**config.mk**
```make
export PLATFORM = ihp-sg13g2
export DESIGN_NAME = cdc_change_writer
export DESIGN_NICKNAME = d
export VERILOG_FILES = /design/src/rtl/cdc_pkg.sv /design/src/rtl/cdc_holdoff_timer.sv /design/src/rtl/cdc_change_writer.sv
export SDC_FILE = /design/constraint.sdc
export NUM_CORES = 1
export LEC_CHECK = 0
export BUFFER_PORTS_ARGS = -buffer_cell sg13g2_buf_2
export CORE_ASPECT_RATIO = 1.5
export CORE_MARGIN = 22
export CORE_UTILIZATION = 30
export CTS_CLUSTER_SIZE = 6
export DETAILED_ROUTE_END_ITERATION = 10
export GPL_TIMING_DRIVEN = 1
export MAX_ROUTING_LAYER = Metal4
export PLACE_DENSITY = 0.59
export SLEW_MARGIN = 20
export SYNTH_ARGS = -nofsm -noshare
export SYNTH_HDL_FRONTEND = slang
export SYNTH_SLANG_ARGS = --single-unit
```
**constraint.sdc**
```tcl
create_clock -name i_clk -period 2.7 [get_ports i_clk]
set_clock_uncertainty 0.1 [all_clocks]
set_input_delay 0.54 -clock i_clk [delete_from_list [all_inputs] [get_ports i_clk]]
set_output_delay 0.54 -clock i_clk [all_outputs]
set_load 0.05 [all_outputs]
```
**src/rtl/cdc_pkg.sv**
```systemverilog
// rtl/cdc_pkg.sv - shared types and constants for the CDC snapshot writer
package cdc_pkg;

  typedef logic [0:0] state_t;
  localparam state_t IDLE    = 1'b0;
  localparam state_t HOLDOFF = 1'b1;

  typedef logic [3:0] gap_t;

  localparam int WRITE_COUNT_W = 16;
  // Ring depth of the snapshot buffer; min_gap must keep writes well behind a lap.
  localparam int RING_DEPTH    = 32;

endpackage

```
**src/rtl/cdc_holdoff_timer.sv**
```systemverilog
// rtl/cdc_holdoff_timer.sv - loadable down-counter that flags expiry at zero
module cdc_holdoff_timer
  import cdc_pkg::*;
(
  input  logic i_clk,
  input  logic i_rst_n,
  input  logic i_load,
  input  gap_t i_value,
  output logic o_expired
);

  gap_t r_count;

  always_ff @(posedge i_clk or negedge i_rst_n) begin
    if (!i_rst_n) begin
      r_count <= '0;
    end else if (i_load) begin
      r_count <= i_value;
    end else if (r_count != '0) begin
      r_count <= r_count - 1'b1;
    end
  end

  assign o_expired = (r_count == '0);

endmodule

```
**src/rtl/cdc_change_writer.sv**
```systemverilog
// rtl/cdc_change_writer.sv - change/force/refresh driven writer for the gray-pointer snapshot buffer
module cdc_change_writer
  import cdc_pkg::*;
#(
  parameter int data_width     = 32,
  parameter int min_gap        = 4,
  parameter int refresh_period = 1024
) (
  input  logic                     i_clk,
  input  logic                     i_reset_n,
  input  logic                     i_enable,
  input  logic [data_width-1:0]    i_value_in,
  input  logic                     i_force,
  output logic                     o_wr,
  output logic [data_width-1:0]    o_wr_data,
  output logic                     o_pending,
  output logic [WRITE_COUNT_W-1:0] o_write_count
);

  if (min_gap < 1 || min_gap > RING_DEPTH / 2) begin : g_bad_min_gap
    $error("cdc_change_writer: min_gap out of range 1..16");
  end

  localparam int RW = (refresh_period > 1) ? $clog2(refresh_period) : 1;
  localparam logic [RW-1:0] REFRESH_MAX = RW'((refresh_period > 0) ? refresh_period - 1 : 0);
  localparam bit HAS_REFRESH = (refresh_period > 0);
  localparam bit HAS_HOLDOFF = (min_gap > 1);
  // HOLDOFF lasts min_gap-1 cycles; the timer exits when it reads zero, hence min_gap-2.
  localparam gap_t GAP_LOAD = gap_t'((min_gap > 1) ? min_gap - 2 : 0);

  state_t                r_state;
  logic [data_width-1:0] r_last_written;
  logic                  r_initialised;
  logic                  r_pending_flag;
  logic [RW-1:0]         r_refresh_cnt;

  logic w_refresh_due;
  logic w_dirty;
  logic w_do_write;
  logic w_owed;
  logic w_gap_expired;

  assign w_refresh_due = HAS_REFRESH && (r_refresh_cnt == REFRESH_MAX);
  assign w_dirty       = !r_initialised || (i_value_in != r_last_written) || i_force
                         || w_refresh_due || r_pending_flag;
  assign w_do_write    = (r_state == IDLE) && i_enable && w_dirty;
  assign w_owed        = w_dirty && ((r_state == HOLDOFF) || !i_enable);

  cdc_holdoff_timer u_gap_timer (
    .i_clk     (i_clk),
    .i_rst_n   (i_reset_n),
    .i_load    (w_do_write && HAS_HOLDOFF),
    .i_value   (GAP_LOAD),
    .o_expired (w_gap_expired)
  );

  always_ff @(posedge i_clk or negedge i_reset_n) begin
    if (!i_reset_n) begin
      r_state        <= IDLE;
      r_last_written <= '0;
      r_initialised  <= 1'b0;
      r_pending_flag <= 1'b0;
      r_refresh_cnt  <= '0;
      o_wr           <= 1'b0;
      o_wr_data      <= '0;
      o_pending      <= 1'b0;
      o_write_count  <= '0;
    end else begin
      o_wr <= w_do_write;
      if (w_do_write) begin
        o_wr_data      <= i_value_in;
        r_last_written <= i_value_in;
        r_initialised  <= 1'b1;
        r_pending_flag <= 1'b0;
        r_refresh_cnt  <= '0;
        o_pending      <= 1'b0;
        o_write_count  <= o_write_count + 1'b1;
        r_state        <= HAS_HOLDOFF ? HOLDOFF : IDLE;
      end else begin
        if (w_owed) begin
          r_pending_flag <= 1'b1;
        end
        o_pending <= r_pending_flag || w_owed;
        // Refresh counter saturates at its due value and holds while disabled.
        if (i_enable && !w_refresh_due) begin
          r_refresh_cnt <= r_refresh_cnt + 1'b1;
        end
        if ((r_state == HOLDOFF) && w_gap_expired) begin
          r_state <= IDLE;
        end
      end
    end
  end

endmodule
```
After elaboration in Yosys (flattened, before gate mapping)

Index checks and enable logic that the tools add are counted.

Flip-flop bits (word level): 67
Input bits: 36
Word-level logic and storage cells: 44

$add $sub $neg: 3
Eq/ne operators: 2
Mux-type cells: 9
Bitwise operators: 1
Reductions and logical operators: 20

Operators by type and width:

| cell                                             | number |
|---|---|
| != test 32 bit                                   | 1 |
| 2-to-1 mux 10 bit                                | 2 |
| adder 16 x 1 -> 16 bit, second input constant    | 1 |
| adder 10 x 1 -> 10 bit, second input constant    | 1 |
| equality test 10 bit, second input constant      | 1 |
| 2-to-1 mux 4 bit                                 | 2 |
| nonzero test 2 bit                               | 4 |
| logical OR 1 bit                                 | 6 |
| logical AND 1 bit                                | 5 |
| 2-to-1 mux 1 bit                                 | 5 |
| zero test 4 bit                                  | 1 |
| nonzero test 4 bit                               | 1 |
| subtractor 4 x 1 -> 4 bit, second input constant | 1 |
| zero test 1 bit                                  | 3 |
| NOT 1 bit                                        | 1 |

Logic depth before layout (Yosys ltp)

Depth in word-level cells: 8
Gate-level depth with buffers: 8
Gate-level depth less buffers: 7

Hierarchy

From an unflattened synthesis, not the netlist that was laid out.

Cells, all modules: 272
Area total of the unflattened synthesis: 5,971.2 um^2

By module, submodules not included:

| module            | times used | cells an instance | area each (um^2) |
|---|---|---|---|
| cdc_change_writer | 1          | 252               | 5,606.5 |
| cdc_holdoff_timer | 1          | 20                | 364.7 |

Least setup slack after synthesis

Ideal clock, no wire load.

Kind: input to register
Start: in i_value_in[0]
End: reg r_last_written[1]
Library setup time: 124 ps
Data arrival time: 1,656 ps
Required time: 2,476 ps
Path slack: 820 ps
Stages: 8
Cells stage by stage: xnor2_1 -> nand4_1 -> nor4_2 -> nand4_1 -> nand2_2 -> buf_8 -> buf_8 -> mux2_1

Longest elaborated chain between the ends: 6

RTL lines:

| what                          | line                    | RTL |
|---|---|---|
| start, declared               | cdc_change_writer.sv:12 | `input logic [data_width-1:0] i_value_in,` |
| != test 32 bit                | cdc_change_writer.sv:44 | `assign w_dirty = !r_initialised \|\| (i_value_in != r_last_written) \|\| i_force` |
| logical OR 1 bit (2 in a row) | cdc_change_writer.sv:44 |  |
| logical OR 1 bit (2 in a row) | cdc_change_writer.sv:45 | `\|\| w_refresh_due \|\| r_pending_flag;` |
| logical AND 1 bit             | cdc_change_writer.sv:46 | `assign w_do_write = (r_state == IDLE) && i_enable && w_dirty;` |
| end signal, assigned          | cdc_change_writer.sv:72 | `r_last_written <= i_value_in;` |
| end, declared                 | cdc_change_writer.sv:32 | `logic [data_width-1:0] r_last_written;` |

Every way passes these cells.
A chain may end at the register's enable or synchronous reset.

Worst setup path in the final report

Start: in i_value_in[13]
End: reg r_last_written[24]

The elaborated chain is that of the path after synthesis.

==> flow_metrics.py <==
metrics = {
    "clock_tree": {
        "post-cts-setup-buffers": 0,
        "cts.htree.levels": 4,
        "cts_buffers": 17,
        "clk_pin_slew_worst_paths_ps": 30,
        "cts_resized": 0,
        "clock_latency_ps": 290,
        "clockBufferDepth": 2,
        "tritoncts": "done",
        "cts_sinks": 67,
        "root_buffer": "buf_8",
        "postCtsHoldBufs": 0,
    },
    "power": {
        "p_seq_share_pct": 44.4,
        "switching_share_pct": 29.4,
        "cellPowerDensity_nw_per_um2": 606,
        "power.internal_mw": 3.14,
        "p_comb_share_pct": 27.4,
        "power_mw": 4.44,
        "p_sw_mw": 1.30,
        "clkPwrFrac_pct": 28.2,
        "irDropWorstVdd_uv": 5520,
        "p_leak_nw": 750,
    },
    "cells_and_area": {
        "num_antenna_cells": 0,
        "area_delta_synth_final_pct": 29.1,
        "layout-drive-gt1-share_pct": 27.4,
        "fin_nets": 415,
        "finish.utilization_pct": 39.4,
        "final_common_cell": "buf_2",
        "final_cell_mix": "87 x buf_2, 67 x dfrbpq_1, 35 x xnor2_1",
        "final_cells": 390,
        "fin_area_um2": 7330,
    },
    "timing": {
        "max_freq_mhz": 532,
        "drv_fanout": 1,
        "relSlewSlack_pct": 89.5,
        "tightest_slew_ps": 264,
        "final.period_utilization_pct": 69.7,
        "post-route-min-period_ps": 1880,
        "setup_tns_ps": 0,
        "hold_viol_final": 0,
        "final-setup-viol-count": 0,
        "layout_setup_ws_ps": 819,
        "whs_ps": 174,
        "rsz0062_at_grt": "no",
        "drv_slew": 0,
    },
    "outcome": {
        "status": "complete, but fails checks",
        "violations": "max-fanout violations",
    },
    "min_path": {
        "min-delay-start": "o_write_count[15]",
        "min_to": "o_write_count[15]",
        "hold_class": "reg2reg",
        "hold_depth": 1,
    },
    "floorplanning": {
        "start_util_pct": 30.5,
        "core_um2": 18600,
        "die_w_um": 156,
        "num_rows": 44,
        "nWellTaps": 0,
        "dieArea_um2": 33200,
        "die_y_um": 213,
        "io_pins": 86,
    },
    "place": {
        "port-buffer-count": 85,
        "pre_cts_slack_ps": 512,
        "post_dp_cell_area_um2": 6510,
        "routabilityCongestion": 0.635,
        "post-place-cells": 360,
        "dp_hpwl_um": 9260,
    },
    "drt": {
        "drt_iter0_drc": 116,
        "dr_wl_metal4_um": 166,
        "drt-metal2-wl_um": 6890,
        "ant_nets": 0,
        "num_vias": 2248,
        "top_layer_used": "Metal4",
        "firstDrtPassIters": 4,
        "routed_wl_um": 11400,
        "post_drt_wl_per_cell_um": 29.2,
        "dr_wl_metal3_um": 4330,
        "vias_per_cell": 5.76,
        "drc_errors": 0,
    },
    "logic_synthesis": {
        "synth-seq-cells": 67,
        "yosys.area.top_type_share_pct": 57.8,
        "synthTopCellsByArea": "dfrbpq_1 58%, mux2_1 10%, xnor2_1 8.9%, xor2_1 5.1%, nand4_1 2.3%",
        "synthCells": 261,
        "syn_nets": 297,
        "ys_warn_count": 1,
        "syn_area_um2": 5680,
        "postSynthAreaPerCell_um2": 21.8,
        "ys_seq_area_share_pct": 57.8,
        "synth.distinct_cells": 27,
        "synth_top_area_cell": "dfrbpq_1",
    },
    "worst_setup_path": {
        "cp_common_cell": "buf_1",
        "reg2reg_depth": 8,
        "critPathCaptureType": "flop",
        "critPathKind": "in2reg",
        "r2r-end": "r_last_written[24]",
        "slowest_delay_ps": 220,
        "crit_arrival_ps": 1950,
        "slowest_stage": "nor4_1",
        "path_cells": "buf_2, xor2_1, nor4_1, and2_1, nand4_1, nand2_2, buf_1, buf_1, mux2_1",
        "rr_startpoint": "r_last_written[13]",
        "path_max_fanout": 8,
        "rrSetupSlack_ps": 930,
        "cp.required_ps": 2770,
        "cp_top_family": "simple AND/OR/NAND/NOR gates",
        "path_buf_inv": 3,
        "start_kind": "primary input",
    },
    "global_routing": {
        "grt_usage_pct": 6.86,
        "grt_max_degree": 17,
        "antenna_found_initial": 0,
        "grt_overflow_total": 0,
        "grt_pass1_wl_um": 17600,
        "grt_pass1_vias": 2481,
    },
    "run": {
        "drv_cap": 0,
    },
}
-- state kept, by name (all words and copies together) (netlist names) --
signal	cells
o_pending	1
o_wr	1
o_write_count	16
r_initialised	1
r_last_written	32
r_pending_flag	1
r_refresh_cnt	10
r_state	1
u_gap_timer.r_count	4
-- cells in the mapped netlist (all sizes together) --
master / n
nor2: 13
nand2b: 5
and2: 2
xnor2: 35
o21ai: 5
nand3b: 2
and4: 3
and3: 3
nor3: 4
xor2: 20
dfrbpq: 67
nand3: 12
a21oi: 4
nor4: 13
buf: 7
nand2: 9
nand4: 12
mux2: 32
inv: 11
a22oi: 1
or2: 1
-- power groups by stage --
stage               Clock, mW  Combinational (mW)  Sequential, mW
global placement            0                1.23            1.98
CTS                      1.27                1.24            1.98
detailed placement          0                1.23            1.99
floorplan                   0               0.420            2.41
global route             1.31                1.30            2.01
finish                   1.25                1.22            1.98
-- how the worst max path moves through the flow --
stage / start / end / slack [ps] / cells past startpoint
2_1_floorplan: i_value_in[0] / r_last_written[1] / 820 / 8
3_3_place_gp: i_value_in[13] / r_last_written[29] / 550 / 9
3_5_place_dp: i_value_in[12] / r_last_written[24] / 510 / 9
4_1_cts: i_value_in[12] / r_last_written[24] / 830 / 9
5_1_grt: i_value_in[12] / r_last_written[24] / 740 / 9
6_report: i_value_in[13] / r_last_written[24] / 820 / 9
-- routing by layer --
layer,global-route usage [%],vias up
Metal5,-,-
Metal2,13.7,1021
Metal3,6.75,18
Metal4,0.165,0
Metal1,-,1209
-- final cells by class --
cell class | instances | area, um2
multi-input combinational | 176 | 2240
sequential | 67 | 3280
inverter | 11 | 61.7
fill | 1171 | 11300
clock inverter | 13 | 70.8
clock buffer | 17 | 749
timing repair buffer | 106 | 927
-- worst register-to-register path, delay by kind of cell, from the launching register on --
family	cells	stage delay, ps
xor gates and xnor gates	1	110
and+or+nand+nor	4	690
DFF	1	200
buffers and inverters	2	360
muxes	1	190
-- cell families after synthesis --
family                    share of synthesized area [%]
AOI/OAI and AO/OA                                  1.63
DFF                                                57.8
xor gates and xnor gates                           14.1
buffers and inverters                              2.72
muxes                                              10.2
and+or+nand+nor                                    13.6
Power figures use the tool's default switching activity.
